The PDK used here is IHP SG13G2 with a modified .lib file: the timing, capacitance and power values were changed, while the .lef, .gds and wire RC files are unchanged. All results below are for the modified .lib, and differ from what the original PDK gives.

## src/rtl/reg_wb_arbiter.sv

```systemverilog
// Register-file writeback arbiter: merges single-cycle pipeline writebacks with
// buffered MUL/DIV results, pipeline first, and raises a stall when the MDU path starves.
module reg_wb_arbiter #(
    parameter int unsigned STARVE_LIMIT = 8,
    parameter int unsigned FIFO_DEPTH   = 2
) (
    input  logic        CLK,
    input  logic        RESET,
    input  logic        PIPE_WRITE,
    input  logic [4:0]  PIPE_ADDR,
    input  logic [31:0] PIPE_DATA,
    input  logic        MDU_VALID,
    input  logic [4:0]  MDU_ADDR,
    input  logic [31:0] MDU_DATA,
    output logic        MDU_READY,
    output logic        RF_WRITE,
    output logic [4:0]  RF_ADDR,
    output logic [31:0] RF_DATA,
    output logic        STALL_REQ,
    output logic [1:0]  PENDING
);

    localparam int unsigned AW = 5;
    localparam int unsigned DW = 32;
    localparam int unsigned PW = (FIFO_DEPTH > 1) ? $clog2(FIFO_DEPTH) : 1;
    localparam int unsigned CW = $clog2(FIFO_DEPTH + 1);
    localparam int unsigned SW = $clog2(STARVE_LIMIT + 1);

    typedef struct packed {
        logic [AW-1:0] addr;
        logic [DW-1:0] data;
    } wb_t;

    wb_t           mem [FIFO_DEPTH];
    logic [PW-1:0] wr_ptr;
    logic [PW-1:0] rd_ptr;
    logic [CW-1:0] count;
    logic [SW-1:0] starve_cnt;
    logic          stall_q;
    logic          rf_write_q;
    wb_t           rf_q;

    logic          pipe_req;
    logic          mdu_rdy;
    logic          mdu_take;
    logic          fifo_empty;
    logic          pop;
    logic          bypass;
    logic          push;
    logic [PW-1:0] wr_ptr_nxt;
    logic [PW-1:0] rd_ptr_nxt;
    logic [CW-1:0] count_nxt;
    logic [SW-1:0] starve_nxt;
    logic          stall_nxt;
    logic          rf_write_nxt;
    wb_t           rf_nxt;
    wb_t           head;

    // Arbitration: valid pipeline write wins, then FIFO head, then MDU bypass.
    always_comb begin
        pipe_req     = PIPE_WRITE && (PIPE_ADDR != '0);
        mdu_rdy      = !RESET && (count < CW'(FIFO_DEPTH));
        mdu_take     = MDU_VALID && mdu_rdy && (MDU_ADDR != '0);
        fifo_empty   = (count == '0);
        pop          = !pipe_req && !fifo_empty;
        bypass       = !pipe_req && fifo_empty && mdu_take;
        push         = mdu_take && !bypass;
        head         = mem[rd_ptr];

        wr_ptr_nxt   = wr_ptr;
        rd_ptr_nxt   = rd_ptr;
        count_nxt    = count;
        starve_nxt   = starve_cnt;
        stall_nxt    = stall_q;
        rf_write_nxt = 1'b0;
        rf_nxt       = rf_q;

        if (pipe_req) begin
            rf_write_nxt = 1'b1;
            rf_nxt       = '{addr: PIPE_ADDR, data: PIPE_DATA};
        end else if (pop) begin
            rf_write_nxt = 1'b1;
            rf_nxt       = head;
        end else if (bypass) begin
            rf_write_nxt = 1'b1;
            rf_nxt       = '{addr: MDU_ADDR, data: MDU_DATA};
        end

        if (push) begin
            wr_ptr_nxt = (wr_ptr == PW'(FIFO_DEPTH - 1)) ? '0 : wr_ptr + PW'(1);
        end
        if (pop) begin
            rd_ptr_nxt = (rd_ptr == PW'(FIFO_DEPTH - 1)) ? '0 : rd_ptr + PW'(1);
        end
        if (push && !pop) begin
            count_nxt = count + CW'(1);
        end else if (pop && !push) begin
            count_nxt = count - CW'(1);
        end

        // Starvation: counts cycles the pipeline wins over a non-empty FIFO.
        if (fifo_empty || pop) begin
            starve_nxt = '0;
        end else if (pipe_req && (starve_cnt != SW'(STARVE_LIMIT))) begin
            starve_nxt = starve_cnt + SW'(1);
        end

        // Stall stays up while results drain, until the FIFO has been seen empty.
        if (fifo_empty) begin
            stall_nxt = 1'b0;
        end else if (starve_cnt == SW'(STARVE_LIMIT)) begin
            stall_nxt = 1'b1;
        end
    end

    always_ff @(posedge CLK) begin
        if (RESET) begin
            wr_ptr     <= '0;
            rd_ptr     <= '0;
            count      <= '0;
            starve_cnt <= '0;
            stall_q    <= 1'b0;
            rf_write_q <= 1'b0;
            rf_q       <= '0;
        end else begin
            wr_ptr     <= wr_ptr_nxt;
            rd_ptr     <= rd_ptr_nxt;
            count      <= count_nxt;
            starve_cnt <= starve_nxt;
            stall_q    <= stall_nxt;
            rf_write_q <= rf_write_nxt;
            rf_q       <= rf_nxt;
        end
    end

    // Storage needs no reset; occupancy is tracked by count and pointers.
    always_ff @(posedge CLK) begin
        if (!RESET && push) begin
            mem[wr_ptr] <= '{addr: MDU_ADDR, data: MDU_DATA};
        end
    end

    assign MDU_READY = mdu_rdy;
    assign RF_WRITE  = rf_write_q;
    assign RF_ADDR   = rf_q.addr;
    assign RF_DATA   = rf_q.data;
    assign STALL_REQ = stall_q;
    assign PENDING   = 2'(count);

endmodule

```

## config.mk

```make
export PLATFORM = ihp-sg13g2
export DESIGN_NAME = reg_wb_arbiter
export DESIGN_NICKNAME = d
export VERILOG_FILES = /design/src/rtl/reg_wb_arbiter.sv
export SDC_FILE = /design/constraint.sdc
export NUM_CORES = 1
export LEC_CHECK = 0
export BUFFER_PORTS_ARGS = -buffer_cell sg13g2_buf_4
export CORE_UTILIZATION = 45
export CTS_BUF_LIST = sg13g2_buf_16
export CTS_CLUSTER_SIZE = 7
export DETAILED_ROUTE_END_ITERATION = 6
export LIB_FILES = /design/modified/sg13g2_stdcell_typ_1p20V_25C.lib
export PLACE_DENSITY = 0.74
export SYNTH_ARGS = -nofsm -noshare
export SYNTH_HDL_FRONTEND = slang
export SYNTH_SLANG_ARGS = --single-unit
```

## constraint.sdc

```tcl
create_clock -name CLK -period 1.9 [get_ports CLK]
set_input_delay 0.095 -clock CLK [delete_from_list [all_inputs] [get_ports CLK]]
set_output_delay 0.095 -clock CLK [all_outputs]
set_load 0.005 [all_outputs]
```

## ihp-sg13g2_excerpts/config.mk

```make
# Some lines of ihp-sg13g2/config.mk
# A value set with ?= is a default, which the design's own settings replace.
export DONT_USE_CELLS += \
sg13g2_lgcp_1 \
sg13g2_sighold \
sg13g2_slgcp_1 \
sg13g2_dfrbp_2
export IO_PLACER_V ?= Metal2
export IO_PLACER_H ?= Metal3
export MIN_ROUTING_LAYER    ?= Metal2
export MAX_ROUTING_LAYER    ?= Metal5
```

## ihp-sg13g2_excerpts/tech.lef

```lef
# Some lines of ihp-sg13g2/lef/sg13g2_tech.lef
LAYER Metal1
  TYPE ROUTING ;
  DIRECTION HORIZONTAL ;
  PITCH 0.42 ;
  WIDTH 0.16 ;
END Metal1
LAYER Metal2
  TYPE ROUTING ;
  DIRECTION VERTICAL ;
  PITCH 0.48 ;
  WIDTH 0.20 ;
END Metal2
LAYER Metal3
  TYPE ROUTING ;
  DIRECTION HORIZONTAL ;
  PITCH 0.42 ;
  WIDTH 0.20 ;
END Metal3
LAYER Metal4
  TYPE ROUTING ;
  DIRECTION VERTICAL ;
  PITCH 0.48 ;
  WIDTH 0.20 ;
END Metal4
LAYER Metal5
  TYPE ROUTING ;
  DIRECTION HORIZONTAL ;
  PITCH 0.42 ;
  WIDTH 0.20 ;
END Metal5
# Some lines of ihp-sg13g2/lef/sg13g2_stdcell.lef
SITE CoreSite
  CLASS CORE ;
  SIZE 0.48 BY 3.78 ;
END CoreSite
```

## ihp-sg13g2_excerpts/setRC.tcl

```tcl
# Some lines of ihp-sg13g2/setRC.tcl
# kohm/um and pF/um, for estimates until the routed wires are extracted.
set_layer_rc -layer Metal2 -resistance 2.53519E-03 -capacitance 1.69121E-04
set_layer_rc -layer Metal3 -resistance 1.54329E-03 -capacitance 1.82832E-04
set_layer_rc -layer Metal4 -resistance 6.31424E-04 -capacitance 1.66454E-04
set_layer_rc -layer Metal5 -resistance 6.84051E-04 -capacitance 8.57431E-05
set_wire_rc -signal -resistance 2.07259E-03 -capacitance 1.73072E-04
set_wire_rc -clock -resistance 2.48603E-03 -capacitance 1.44812E-04
```

## ihp-sg13g2_excerpts/modified/cells.lib

```liberty
/* modified .lib: these are not the original PDK's values */
/* Excerpt of the modified library that the flow read. Cells: for some kinds of gate, the type with
   the most total area after synthesis of run 1. It also covers part of the worst setup path after
   layout of run 1. Some of that path's arcs have their delay table, with only the index points near
   the path's slews and loads. Where several tables fit an arc's edges, the slowest sets its delay;
   tables that set no delay on this path are left out. Further tables are examples, with their first
   few index points only. Other cells, attributes and tables are omitted. */
/* /design/modified/sg13g2_stdcell_typ_1p20V_25C.lib (modified) */
library (sg13g2_stdcell_typ_1p20V_25C) {
  delay_model : table_lookup;
  capacitive_load_unit (1,pf);
  leakage_power_unit : "1pW";
  time_unit : "1ns";
  voltage_unit : "1V";
  nom_voltage : 1.2;
  power_lut_template (POWER_7x7ds1) {
    variable_1 : input_transition_time;
    variable_2 : total_output_net_capacitance;
  }
  lu_table_template (TIMING_DELAY_7x7ds1) {
    variable_1 : input_net_transition;
    variable_2 : total_output_net_capacitance;
  }
  power_lut_template (passive_POWER_7x1ds1) {
    variable_1 : input_transition_time;
  }
  cell (sg13g2_a21o_1) {
    area : 12.7008;
    pin (X) {
      direction : "output";
      function : "((A1*A2)+B1)";
      timing () {
        related_pin : "A2";
        timing_sense : positive_unate;
        timing_type : combinational;
        when : "!B1";
        cell_fall (TIMING_DELAY_7x7ds1) {
          index_1 ("0.0186, 0.0966");
          index_2 ("0.001, 0.0234, 0.039, 0.0648");
          values ( \
            "0.0915032, 0.15018, 0.183104, 0.235846", \
            "0.119942, 0.179217, 0.212085, 0.264916" \
          );
        }
      }
    }
    pin (A1) {
      direction : "input";
      capacitance : 0.00198383;
    }
    pin (A2) {
      direction : "input";
      capacitance : 0.00204936;
    }
    pin (B1) {
      direction : "input";
      capacitance : 0.00192109;
    }
  }
  cell (sg13g2_a21oi_1) {
    area : 9.072;
    cell_leakage_power : 288.482;
    pin (Y) {
      direction : "output";
      function : "!((A1*A2)+B1)";
      internal_power () {
        related_pin : "B1";
        rise_power (POWER_7x7ds1) {
          index_1 ("0.0186, 0.0966, 0.174");
          index_2 ("0.001, 0.0234");
          values ( \
            "0.00211659, 0.00253889", \
            "0.00206049, 0.00230401", \
            "0.00220583, 0.00223176" \
          );
        }
      }
    }
    pin (A1) {
      direction : "input";
      capacitance : 0.00220016;
    }
    pin (A2) {
      direction : "input";
      capacitance : 0.00222613;
    }
    pin (B1) {
      direction : "input";
      capacitance : 0.00210115;
    }
  }
  cell (sg13g2_and2_1) {
    area : 9.072;
    cell_leakage_power : 221.552;
    pin (X) {
      direction : "output";
      function : "(A*B)";
      timing () {
        related_pin : "A";
        timing_sense : positive_unate;
        timing_type : combinational;
        cell_rise (TIMING_DELAY_7x7ds1) {
          index_1 ("0.0186, 0.0966, 0.174");
          index_2 ("0.001, 0.0234");
          values ( \
            "0.0669605, 0.136433", \
            "0.0994721, 0.169927", \
            "0.120807, 0.192097" \
          );
        }
      }
    }
    pin (A) {
      direction : "input";
      capacitance : 0.00239001;
    }
    pin (B) {
      direction : "input";
      capacitance : 0.00238395;
    }
  }
  cell (sg13g2_buf_1) {
    area : 7.2576;
    pin (X) {
      direction : "output";
      function : "A";
      timing () {
        related_pin : "A";
        timing_sense : positive_unate;
        timing_type : combinational;
        cell_rise (TIMING_DELAY_7x7ds1) {
          index_1 ("0.0186, 0.0966");
          index_2 ("0.0234, 0.039, 0.0648");
          values ( \
            "0.123387, 0.170013, 0.246976", \
            "0.159674, 0.206376, 0.283218" \
          );
        }
      }
    }
    pin (A) {
      direction : "input";
      capacitance : 0.00172018;
    }
  }
  cell (sg13g2_buf_8) {
    area : 23.5872;
    cell_leakage_power : 1274.55;
    pin (X) {
      direction : "output";
      function : "A";
    }
    pin (A) {
      direction : "input";
      capacitance : 0.00650999;
    }
  }
  cell (sg13g2_dfrbpq_1) {
    area : 48.9888;
    cell_leakage_power : 1235.45;
    pin (Q) {
      direction : "output";
      function : "IQ";
      timing () {
        related_pin : "CLK";
        timing_sense : non_unate;
        timing_type : rising_edge;
        cell_rise (TIMING_DELAY_7x7ds1) {
          index_1 ("0.0186, 0.0966");
          index_2 ("0.001, 0.0234");
          values ( \
            "0.178196, 0.252574", \
            "0.221027, 0.29606" \
          );
        }
      }
    }
    pin (CLK) {
      direction : "input";
      capacitance : 0.00232653;
      internal_power () {
        rise_power (passive_POWER_7x1ds1) {
          index_1 ("0.0186, 0.0966, 0.174");
          values ( \
            "0.0115991, 0.0111935, 0.0112212" \
          );
        }
      }
    }
    pin (D) {
      direction : "input";
      capacitance : 0.00119248;
    }
    pin (RESET_B) {
      direction : "input";
      capacitance : 0.00427279;
    }
    ff (IQ,IQN) {
      clear : "RESET_B'";
      clocked_on : "CLK";
      next_state : "D";
    }
  }
  cell (sg13g2_inv_1) {
    area : 5.4432;
    cell_leakage_power : 134.827;
    pin (Y) {
      direction : "output";
      function : "!(A)";
      timing () {
        related_pin : "A";
        timing_sense : negative_unate;
        timing_type : combinational;
        cell_rise (TIMING_DELAY_7x7ds1) {
          index_1 ("0.0186, 0.0966");
          index_2 ("0.001, 0.0234");
          values ( \
            "0.0158348, 0.0653706", \
            "0.0306717, 0.0980818" \
          );
        }
      }
    }
    pin (A) {
      direction : "input";
      capacitance : 0.00206456;
    }
  }
  cell (sg13g2_mux2_1) {
    area : 18.144;
    cell_leakage_power : 652.798;
    pin (X) {
      direction : "output";
      function : "(!S*A0)+(S*A1)";
      timing () {
        related_pin : "S";
        timing_sense : negative_unate;
        timing_type : combinational;
        when : "(A0 * !A1)";
        cell_rise (TIMING_DELAY_7x7ds1) {
          index_1 ("0.0966, 0.174, 0.3294");
          index_2 ("0.001, 0.0234");
          values ( \
            "0.128022, 0.18766", \
            "0.145833, 0.205448", \
            "0.171112, 0.230783" \
          );
        }
      }
      internal_power () {
        related_pin : "S";
        rise_power (POWER_7x7ds1) {
          index_1 ("0.0186, 0.0966");
          index_2 ("0.001, 0.0234, 0.039");
          values ( \
            "0.010166, 0.0105923, 0.0106231", \
            "0.0100637, 0.0104683, 0.0105337" \
          );
        }
      }
    }
    pin (A0) {
      direction : "input";
      capacitance : 0.00297519;
    }
    pin (A1) {
      direction : "input";
      capacitance : 0.00308653;
    }
    pin (S) {
      direction : "input";
      capacitance : 0.00540383;
    }
  }
  cell (sg13g2_nand2_1) {
    area : 7.2576;
    pin (Y) {
      direction : "output";
      function : "!(A*B)";
      timing () {
        related_pin : "B";
        timing_sense : negative_unate;
        timing_type : combinational;
        cell_fall (TIMING_DELAY_7x7ds1) {
          index_1 ("0.0186, 0.0966, 0.174, 0.3294");
          index_2 ("0.0234, 0.039");
          values ( \
            "0.103822, 0.155406", \
            "0.133699, 0.185918", \
            "0.159051, 0.213842", \
            "0.200545, 0.262192" \
          );
        }
      }
    }
    pin (A) {
      direction : "input";
      capacitance : 0.00265506;
    }
    pin (B) {
      direction : "input";
      capacitance : 0.00273987;
    }
  }
  cell (sg13g2_nand2b_1) {
    area : 9.072;
    cell_leakage_power : 212.22;
    pin (Y) {
      direction : "output";
      function : "!(!A_N*B)";
    }
    pin (A_N) {
      direction : "input";
      capacitance : 0.00206281;
    }
    pin (B) {
      direction : "input";
      capacitance : 0.00278334;
    }
  }
  cell (sg13g2_nor2_1) {
    area : 7.2576;
    cell_leakage_power : 166.676;
    pin (Y) {
      direction : "output";
      function : "!(A+B)";
    }
    pin (A) {
      direction : "input";
      capacitance : 0.00331434;
    }
    pin (B) {
      direction : "input";
      capacitance : 0.00318178;
    }
  }
  cell (sg13g2_nor3_2) {
    area : 16.3296;
    pin (Y) {
      direction : "output";
      function : "!(A+B+C)";
      timing () {
        related_pin : "B";
        timing_sense : negative_unate;
        timing_type : combinational;
        cell_rise (TIMING_DELAY_7x7ds1) {
          index_1 ("0.0186, 0.0966");
          index_2 ("0.001, 0.0468");
          values ( \
            "0.0679324, 0.282865", \
            "0.0937058, 0.313412" \
          );
        }
      }
    }
    pin (A) {
      direction : "input";
      capacitance : 0.00627806;
    }
    pin (B) {
      direction : "input";
      capacitance : 0.00626946;
    }
    pin (C) {
      direction : "input";
      capacitance : 0.00607332;
    }
  }
  cell (sg13g2_nor4_2) {
    area : 21.7728;
    pin (Y) {
      direction : "output";
      function : "!(A+B+C+D)";
      timing () {
        related_pin : "A";
        timing_sense : negative_unate;
        timing_type : combinational;
        cell_fall (TIMING_DELAY_7x7ds1) {
          index_1 ("0.0966, 0.174, 0.3294");
          index_2 ("0.001, 0.0468, 0.078");
          values ( \
            "0.0644589, 0.138575, 0.177934", \
            "0.0861771, 0.178244, 0.223082", \
            "0.116528, 0.239072, 0.294899" \
          );
        }
      }
    }
    pin (A) {
      direction : "input";
      capacitance : 0.00627718;
    }
    pin (B) {
      direction : "input";
      capacitance : 0.0062317;
    }
    pin (C) {
      direction : "input";
      capacitance : 0.00618255;
    }
    pin (D) {
      direction : "input";
      capacitance : 0.00603203;
    }
  }
  cell (sg13g2_o21ai_1) {
    area : 9.072;
    cell_leakage_power : 259.612;
    pin (Y) {
      direction : "output";
      function : "!((A1+A2)*B1)";
      timing () {
        related_pin : "A1";
        timing_sense : negative_unate;
        timing_type : combinational;
        cell_rise (TIMING_DELAY_7x7ds1) {
          index_1 ("0.0186, 0.0966, 0.174");
          index_2 ("0.001, 0.0234, 0.039");
          values ( \
            "0.0441154, 0.147594, 0.218449", \
            "0.0629299, 0.168981, 0.240024", \
            "0.0751634, 0.187285, 0.258587" \
          );
        }
      }
    }
    pin (A1) {
      direction : "input";
      capacitance : 0.00360756;
    }
    pin (A2) {
      direction : "input";
      capacitance : 0.00357444;
    }
    pin (B1) {
      direction : "input";
      capacitance : 0.0034343;
    }
  }
  cell (sg13g2_or3_1) {
    area : 12.7008;
    cell_leakage_power : 313.342;
    pin (X) {
      direction : "output";
      function : "(A+B+C)";
      timing () {
        related_pin : "A";
        timing_sense : positive_unate;
        timing_type : combinational;
        cell_rise (TIMING_DELAY_7x7ds1) {
          index_1 ("0.0186, 0.0966, 0.174");
          index_2 ("0.001, 0.0234, 0.039");
          values ( \
            "0.0826322, 0.169212, 0.225161", \
            "0.134966, 0.222051, 0.277948", \
            "0.170546, 0.259028, 0.314877" \
          );
        }
      }
    }
    pin (A) {
      direction : "input";
      capacitance : 0.00212727;
    }
    pin (B) {
      direction : "input";
      capacitance : 0.00207266;
    }
    pin (C) {
      direction : "input";
      capacitance : 0.00197053;
    }
  }
  cell (sg13g2_tiehi) {
    area : 7.2576;
    cell_leakage_power : 91.7444;
    pin (L_HI) {
      direction : "output";
      function : "1";
    }
  }
  cell (sg13g2_xnor2_1) {
    area : 14.5152;
    cell_leakage_power : 442.121;
    pin (Y) {
      direction : "output";
      function : "!(A^B)";
      timing () {
        related_pin : "A";
        timing_sense : non_unate;
        timing_type : combinational;
        cell_rise (TIMING_DELAY_7x7ds1) {
          index_1 ("0.0186, 0.0966");
          index_2 ("0.001, 0.0234, 0.039");
          values ( \
            "0.0685391, 0.234883, 0.348197", \
            "0.103242, 0.275415, 0.389188" \
          );
        }
      }
    }
    pin (A) {
      direction : "input";
      capacitance : 0.00556557;
    }
    pin (B) {
      direction : "input";
      capacitance : 0.00503743;
    }
  }
}
```

Results with the modified .lib:
; After elaboration in Yosys (flattened, before gate mapping)
; Memories as Yosys holds them, arrays and structs flattened. A register that Yosys moved wholly into a read port is not among the register bits.
; Index checks and enable logic that the tools add are counted.
; W data, S select, Z words.
[totals]
register_bits = 47
ramBits = 74
in_bits = 78
output_inout_bits = 42
word_cells = 57
memories = 1
[op_classes]
add_sub_neg = 5
magnitude_cmp = 1
n_eq_ne = 2
mux = 14
n_reduce_logical = 26
[mem_list]
columns = memory, words, word_bits, read_ports, rd_clocked_by_memory_dff, write_ports, line_no
row1 = mem, 2, 37, 1, 1, 1, 34  ; wb_t mem [FIFO_DEPTH];
[op_table]
columns = cell, n
row1 = $mux W37, 3
row2 = $logic_and A1 B1 Y1, 12
row3 = $reduce_bool A5 Y1, 2
row4 = $mux W1, 9
row5 = $logic_not A1 Y1, 6
row6 = $add A4 B1 Y4 const B, 1
row7 = $eq A4 B4 Y1 const B, 1
row8 = $mux W2, 2
row9 = $ne A4 B4 Y1 const B, 1
row10 = $reduce_or A2 Y1, 2
row11 = $reduce_bool A3 Y1, 1
row12 = $add A1 B1 Y1 const B, 2
row13 = $add A2 B1 Y2 const B, 1
row14 = $logic_not A2 Y1, 1
row15 = $lt A2 B2 Y1 const B, 1
row16 = $reduce_bool A2 Y1, 1
row17 = $sub A2 B1 Y2 const B, 1
row18 = $logic_or A1 B1 Y1, 1

; Longest topological paths before layout
; Gate-level depths: netlist of run 1.
[depth]
word_depth = 11
mapped_depth = 9
ltp_nobuf = 5

; Least setup slack after synthesis of run 1
; No wires, ideal clock.
[synth_timing]
path_type = register -> register
startpoint = reg count[1], in the netlist PENDING[1]
endpoint = mem mem[1][32] (netlist bit)
setup_time_ps = 137
arrival_ps = 1026
t_required_ps = 1763
setup_slack_ps = 738
path_stages_with_launch = 10
path_buffers = 4
period_less_slack_ps = 1162
cell_sequence = dfrbpq_1 buf_8 nor4_2 a21o_1 buf_4 nor3_2 nand2_1 buf_8 buf_8 mux2_1
[synth_via]
elab_chain_cells = 10
word_cells_on_any_way = 12
[synth_lines]
columns = item, line_no
row1 = from (decl), 37  ; logic [CW-1:0] count;
row2 = from (signal assigned), 128  ; count <= count_nxt;
row3 = $lt A2 B2 Y1, 62  ; mdu_rdy = !RESET && (count < CW'(FIFO_DEPTH));
row4 = $logic_and A1 B1 Y1, 62
row5 = $logic_and A1 B1 Y1 (2 in series), 63  ; mdu_take = MDU_VALID && mdu_rdy && (MDU_ADDR != '0);
row6 = $logic_and A1 B1 Y1, 66  ; bypass = !pipe_req && fifo_empty && mdu_take;
row7 = $logic_not A1 Y1, 67  ; push = mdu_take && !bypass;
row8 = $logic_and A1 B1 Y1 (*), 67
row9 = $logic_and A1 B1 Y1 (*), 138  ; if (!RESET && push) begin
row10 = $mux W1 (*), 138
row11 = $mux W1 (not written as such) (*), 139  ; mem[wr_ptr] <= '{addr: MDU_ADDR, data: MDU_DATA};
row12 = to (decl), 34
; Mark *: on every way between the ends. The rest lies on a longest branch, timed or not.

; Final worst setup path of run 1
[layout_timing]
startpoint = reg count[1], in the netlist PENDING[1]
endpoint = mem mem[1][7] (netlist bit)
; The elaborated chain is that of the path after synthesis.

; Cells and area after synthesis of run 1, for the excerpt's cell types
[synth_cells_by_type]
columns = cell_type, n, area_um2
row1 = dfrbpq_1, 122, 5976.6
row2 = mux2_1, 78, 1415.2
row3 = a21oi_1, 88, 798.3
row4 = o21ai_1, 54, 489.9
row5 = nor2_1, 51, 370.1
row6 = buf_8, 9, 212.3
row7 = buf_1, 27, 196.0
row8 = nand2b_1, 11, 99.8
row9 = nand2_1, 9, 65.3
row10 = xnor2_1, 4, 58.1
row11 = inv_1, 7, 38.1
row12 = nor3_2, 2, 32.7
row13 = a21o_1, 2, 25.4
row14 = nor4_2, 1, 21.8
row15 = or3_1, 1, 12.7
row16 = and2_1, 1, 9.1
row17 = tiehi, 1, 7.3
row18 = types not in the excerpt (13), 90, 1050.3
row19 = all cells, 558, 10879.0

; Worst setup path after layout of run 1, arc by arc
; Extracted parasitics: loads include the wires, and delays are computed at the effective capacitance, not at the whole load.
[layout_launch]
path_type = register -> register
launch_clk_at_ns = 0.2773
[layout_path_arcs]
columns = cell_type, pins, edge_in_out, wire_delay_in_ns, in_slew_ns, load_cap_pF, arc_delay_ns
row1 = dfrbpq_1, CLK->Q, rise->rise, 0.0000, 0.0210, 0.0157, 0.2282
row2 = buf_1, A->X, rise->rise, 0.0000, 0.0818, 0.0270, 0.1634
row3 = nor4_2, A->Y, rise->fall, 0.0003, 0.1243, 0.0031, 0.0760
row4 = a21o_1, A2->X, fall->fall, 0.0000, 0.0515, 0.0248, 0.1653
row5 = nor3_2, B->Y, fall->rise, 0.0002, 0.0808, 0.0130, 0.1459
row6 = nand2_1, B->Y, rise->fall, 0.0001, 0.1236, 0.0310, 0.1682
row7 = buf_1, A->X, fall->fall, 0.0007, 0.1513, 0.0612, 0.2577
row8 = mux2_1, S->X, fall->rise, 0.0016, 0.2072, 0.0038, 0.1587
[layout_path_end]
arrival_ns = 1.6436
t_required_ns = 2.0428
setup_slack_ns = 0.3992

Results with the modified .lib:
==> reports/metrics.yaml, run 1 <==
floorplanning:
  fp-row-count: 40
  start_util: 0.464
  die_w_um: 190
  tap-cell-count: 0
  fp.dieH_um: 190
  boundaryPins: 120
  core_um2: 23400
  dieArea_um2: 36300
clocking:
  cts_sinks: 122
  clockRootBuffer: "buf_16"
  cts-htree-levels: 5
  clk_latency_ns: 0.28
  clockBufferDepth: 3
  cts_resized: 0
  clk_pin_slew_ns: 0.02
  cts_tree: "built"
  post-cts-setup-buffers: 0
  cts_inserted_buffers: 49
route:
  drtIter0Drc: 383
  drc_errors: 0
  finalWirelength_um: 23500
  drt_first_pass_iters: 5
  num_vias: 5049
  drt-wirelength-per-cell_um: 26.5
  antenna_left: 0
  via_per_inst: 5.71
power_and_ir_drop:
  pwr-share-seq: 0.415
  p_total_w: 0.0109
  p_int_w: 0.00932
  p_leak_nw: 1110
  pwr-share-comb: 0.091
  peakVddDrop_v: 0.00793
  p_clk_frac: 0.493
  power_density_nw_per_um2: 684
  swShare: 0.143
  p_sw_w: 0.00155
critical_path:
  crit_arrival_ns: 1.64
  end_kind: "flip-flop"
  worst_setup_path_start_kind: "flip-flop"
  criticalPathCategory: "reg -> reg"
  cp.required_ns: 2.04
  crit_path_max_fanout: 8
outcome:
  violations: "max-fanout violations"
  outcome: "complete, but fails checks"
grt:
  metal4_usage: 0
  grt.overflow.total: 0
  antenna_found_initial: 0
  grtUsagemetal3: 0.129
  grt_pass1_wl_um: 36800
  gr-max-usage-layer: "Metal2"
  grt_pass1_vias: 5269
  grt.metal2_usage: 0.234
  grt_max_degree: 17
  grt_use_total: 0.0878
logic_synthesis:
  syn_inst: 558
  syn_area_per_cell_um2: 19.5
  synth_cell_types: 30
  seq_area_frac_synth: 0.549
  ys_ff_latch: 122
  syn_area_um2: 10900
  synth_warnings: 1
sta:
  fin_tns_setup_ns: 0
  fin_crit_ns: 1.50
  slew_viol_final: 0
  fin_skew_ns: 0.00456
  rsz0062_at_grt: "false"
  fmax_mhz: 666
  worst_pin_slew_ns: 0.297
  relSlewSlack: 0.882
  fin_crit_sh: 0.790
  layout_setup_ws_ns: 0.399
  hold_viol: 0
  setup_viol: 0
  drv_fanout: 1
place:
  hpwl_um: 17700
  port_buffers: 119
  placed_cell_area_um2: 13400
  place.gp.congestion: 0.498
  dpl_worst_slack_ns: 0.418
final_layout:
  postLayoutCellArea_um2: 15900
  final_util: 0.678
  n_antenna_cell: 0
  area_delta_synth_final_pct: 46.1
  drive_gt1_frac: 0.199
  nets: 959
  final_cell_mix: "dfrbpq_1 (122), tiehi (122), buf_4 (119)"
min_path:
  hp-class: "in -> reg"
job:
  maxCapViolCount: 0
==> sequential cells by signal (all words and copies together), names as in the netlist, named ones only <==
register,count
RF_WRITE,1
PENDING,2
starve_cnt,4
RF_ADDR,5
RF_DATA,32
STALL_REQ,1
mem,74
rd_ptr,1
wr_ptr,1
==> per-stage QoR <==
| stage | hold WS (ns) | instances |
|---|---|---|
| final | 0.0163 | 885 |
| after global routing | 0.000501 | 885 |
| after CTS | 0.000347 | 881 |
| after detailed placement | 0.273 | 816 |
| after global placement | 0.271 | 816 |
| after floorplan | 0.217 | 679 |
==> kinds of logic after synthesis <==
logic type | count (synthesis) | share of synthesized area
compound gates | 181 | 0.168
xor+xnor | 5 | 0.00667
buf+inv | 58 | 0.0565
flops | 122 | 0.549
mux | 78 | 0.130
other cells | 1 | 0.000667
simple gates | 113 | 0.0882
==> layout make-up <==
| cell class | count | area (um^2) |
|---|---|---|
| Clock buffer | 49 | 2220 |
| Fill cell | 1052 | 7540 |
| Multi-Input combinational cell | 377 | 4280 |
| Tie cell | 122 | 885 |
| Clock inverter | 6 | 32.7 |
| Sequential cell | 122 | 5980 |
| Inverter | 7 | 38.1 |
| Timing Repair Buffer | 202 | 2460 |
==> power groups by stage <==
stage                     clock network [W]  logic [W]  registers (W)
after floorplan                           0   0.000617        0.00447
after global placement                    0   0.000925        0.00452
after detailed placement                  0   0.000952        0.00454
after CTS                           0.00539   0.000985        0.00452
after global routing                0.00553    0.00109        0.00456
final                               0.00536   0.000992        0.00452
==> metal layers <==
| metal | vias up | wire length [um] |
|---|---|---|
| Metal5 | - | 16 |
| Metal4 | 2 | 883 |
| Metal3 | 168 | 9640 |
| Metal2 | 2246 | 12900 |
| Metal1 | 2633 | - |
==> worst max-delay path: stages, from the launching register on <==
cell and delay [ns]:
dfrbpq_1 0.23, buf_1 0.16, nor4_2 0.08, a21o_1 0.17, nor3_2 0.15, nand2_1 0.17
buf_1 0.26, mux2_1 0.16
==> cell usage after synthesis <==
master / n / area (um^2)
nor4_1: 1 / 10.9
dfrbpq_1: 122 / 5980
o21ai_1: 54 / 490
a221oi_1: 32 / 464
nand4_1: 2 / 21.8
mux2_1: 78 / 1420
buf_4: 6 / 87.1
a22oi_1: 5 / 54.2
nor4_2: 1 / 21.8
buf_1: 27 / 196
or3_1: 1 / 12.7
buf_2: 9 / 81.6
nor2_1: 51 / 370
or2_1: 1 / 9.07
nor2_2: 1 / 10.9
nor3_2: 2 / 32.7
a21oi_1: 88 / 798
xor2_1: 1 / 14.5
xnor2_1: 4 / 58.1
nand2_1: 9 / 65.3
nor2b_1: 24 / 218
nand3_1: 3 / 27.2
tiehi: 1 / 7.26
buf_8: 9 / 212
nand2b_2: 1 / 14.5
inv_1: 7 / 38.1
and2_1: 1 / 9.07
nor3_1: 4 / 36.3
a21o_1: 2 / 25.4
nand2b_1: 11 / 99.8
==> what timing repair did <==
action / 4_1_cts / 5_1_grt
hold endpoints to repair: 11 / 6
endpoints found under the setup margin: 0 / 0
hold buffers: 10 / 4
==> final timing paths <==
check / endpoint / from / slack [ns] / depth (start not counted)
min reg2reg: RF_ADDR[3] / RF_ADDR[3] / 0.32 / 2
max reg2reg: mem[1][7] / PENDING[1] / 0.40 / 7
max: mem[1][7] / PENDING[1] / 0.40 / 7
min: mem[1][3] / MDU_DATA[3] / 0.02 / 2
Power figures use the tool's default switching activity.
==> run 2: changes to the inputs <==
- clock period: 1.9 -> 1.5 ns (I/O delays scaled with it)
Results with the modified .lib:
==> reports/metrics.yaml, run 2 (same netlist as run 1, synthesis figures left out) <==
outcome:
  outcome: "complete, but fails checks"
  violations: "max-fanout violations"
critical_path:
  crit_arrival_ns: 1.58
  criticalPathCategory: "reg -> reg"
  critical_path.startpoint: "PENDING[1]"
  r2r_start: "PENDING[1]"
  reg2regPathDepth: 7
  end_kind: "flip-flop"
  crit_path_max_fanout: 8
  cp.required_ns: 1.64
  worst_setup_path_start_kind: "flip-flop"
sta:
  fin_hold_ws_ns: 0.0305
  slew_viol_final: 0
  fin_skew_ns: 0.00532
  hold_viol: 0
  relSlewSlack: 0.889
  fin_crit_sh: 0.962
  drv_fanout: 1
  fin_tns_setup_ns: 0
  worst_pin_slew_ns: 0.279
  setup_viol: 0
  fmax_mhz: 693
  rsz0062_at_grt: "true"
  fin_crit_ns: 1.44
floorplanning:
  fp-row-count: 40
  tap-cell-count: 0
  die_w_um: 190
  fp.dieH_um: 190
  start_util: 0.464
  boundaryPins: 120
  dieArea_um2: 36300
  core_um2: 23400
grt:
  grt_pass1_vias: 5580
  grt_use_total: 0.0948
  grt_max_degree: 17
  antenna_found_initial: 0
  grt_pass1_wl_um: 39400
  grt.overflow.total: 0
final_layout:
  largest_reg_flops: 74
  postLayoutCellArea_um2: 16900
  drive_gt1_frac: 0.198
  n_antenna_cell: 0
  nets: 1027
  regMostFlops: "mem"
  final_cell_mix: "dfrbpq_1 (122), tiehi (122), buf_4 (119)"
  area_delta_synth_final_pct: 55.7
route:
  drtIter0Drc: 361
  antenna_left: 0
  num_vias: 5331
  finalWirelength_um: 25400
  drt_first_pass_iters: 4
  drt-wirelength-per-cell_um: 26.7
  via_per_inst: 5.59
  drc_errors: 0
clocking:
  cts_tree: "built"
  cts_inserted_buffers: 49
  cts_sinks: 122
  clk_latency_ns: 0.28
  cts-htree-levels: 5
  post-cts-setup-buffers: 0
  clk_pin_slew_ns: 0.02
  clockRootBuffer: "buf_16"
  clockBufferDepth: 3
power_and_ir_drop:
  peakVddDrop_v: 0.0211
  p_int_w: 0.0119
  pwr-share-seq: 0.412
  pwr-share-comb: 0.099
  p_sw_w: 0.00201
  power_density_nw_per_um2: 822
  p_leak_nw: 1060
  swShare: 0.145
  p_clk_frac: 0.489
job:
  maxCapViolCount: 0
place:
  place.gp.congestion: 0.499
  hpwl_um: 18200
  port_buffers: 119
  placed_cell_area_um2: 13500
min_path:
  holdPathStages: 3
  hp-start: "PIPE_ADDR[4]"
  hp-class: "in -> reg"
==> run 2: path summary, 6_finish.rpt <==
kind / end / slack (ns)
worst max register to register: RF_DATA[26] / 0.06
worst max-delay path: RF_DATA[26] / 0.06
worst min-delay path: RF_ADDR[4] / 0.03
worst min register to register: RF_ADDR[0] / 0.32
==> run 2: power groups by stage <==
stage	logic, W	clock network, W	registers [W]
3_3_place_gp	0.00118	0	0.00574
3_5_place_dp	0.00121	0	0.00576
4_1_cts	0.00136	0.00684	0.00574
5_1_grt	0.00150	0.00701	0.00578
6_report	0.00138	0.00681	0.00573
2_1_floorplan	0.000781	0	0.00567
==> run 2: critical path, cell delays in order, from the launching register on <==
cell      delay (ns)
dfrbpq_1        0.30
or2_2           0.27
buf_2           0.17
buf_1           0.19
nor2_1          0.09
a221oi_1        0.15
a21oi_1         0.07
a21oi_1         0.07
==> run 2: area by class of cell <==
cell class	count	area (um^2)
timing repair buffer	270	3500
inverter	7	38.1
clock buffer	49	2220
fill	957	6500
sequential	122	5980
multi-input combinational	377	4280
clock inverter	6	32.7
tie	122	885
==> run 2: metrics by stage <==
step	utilization	instances	total power [W]	setup WS [ns]
global placement	0.576	826	0.00692	0.151
CTS	0.722	953	0.0139	0.0372
detailed placement	0.576	826	0.00697	0.0676
global route	0.723	953	0.0143	-0.0298
floorplan	-	679	0.00645	0.338
finish	0.723	953	0.0139	0.0566
==> run 2: timing repair <==
item | in CTS | in global routing
hold buffers | 72 | 0
endpoints found under the setup margin | 0 | 17
resized for setup | 0 | 3
hold endpoints to repair | 110 | 0
==> run 2: metal layers <==
layer,share of wire,track usage,routed length (um),vias to the layer above
Metal2,0.58,0.259,14700,2451
Metal4,0.025,0.00111,637,0
Metal1,-,-,-,2770
Metal3,0.40,0.133,10100,110
Metal5,0,0,0,-
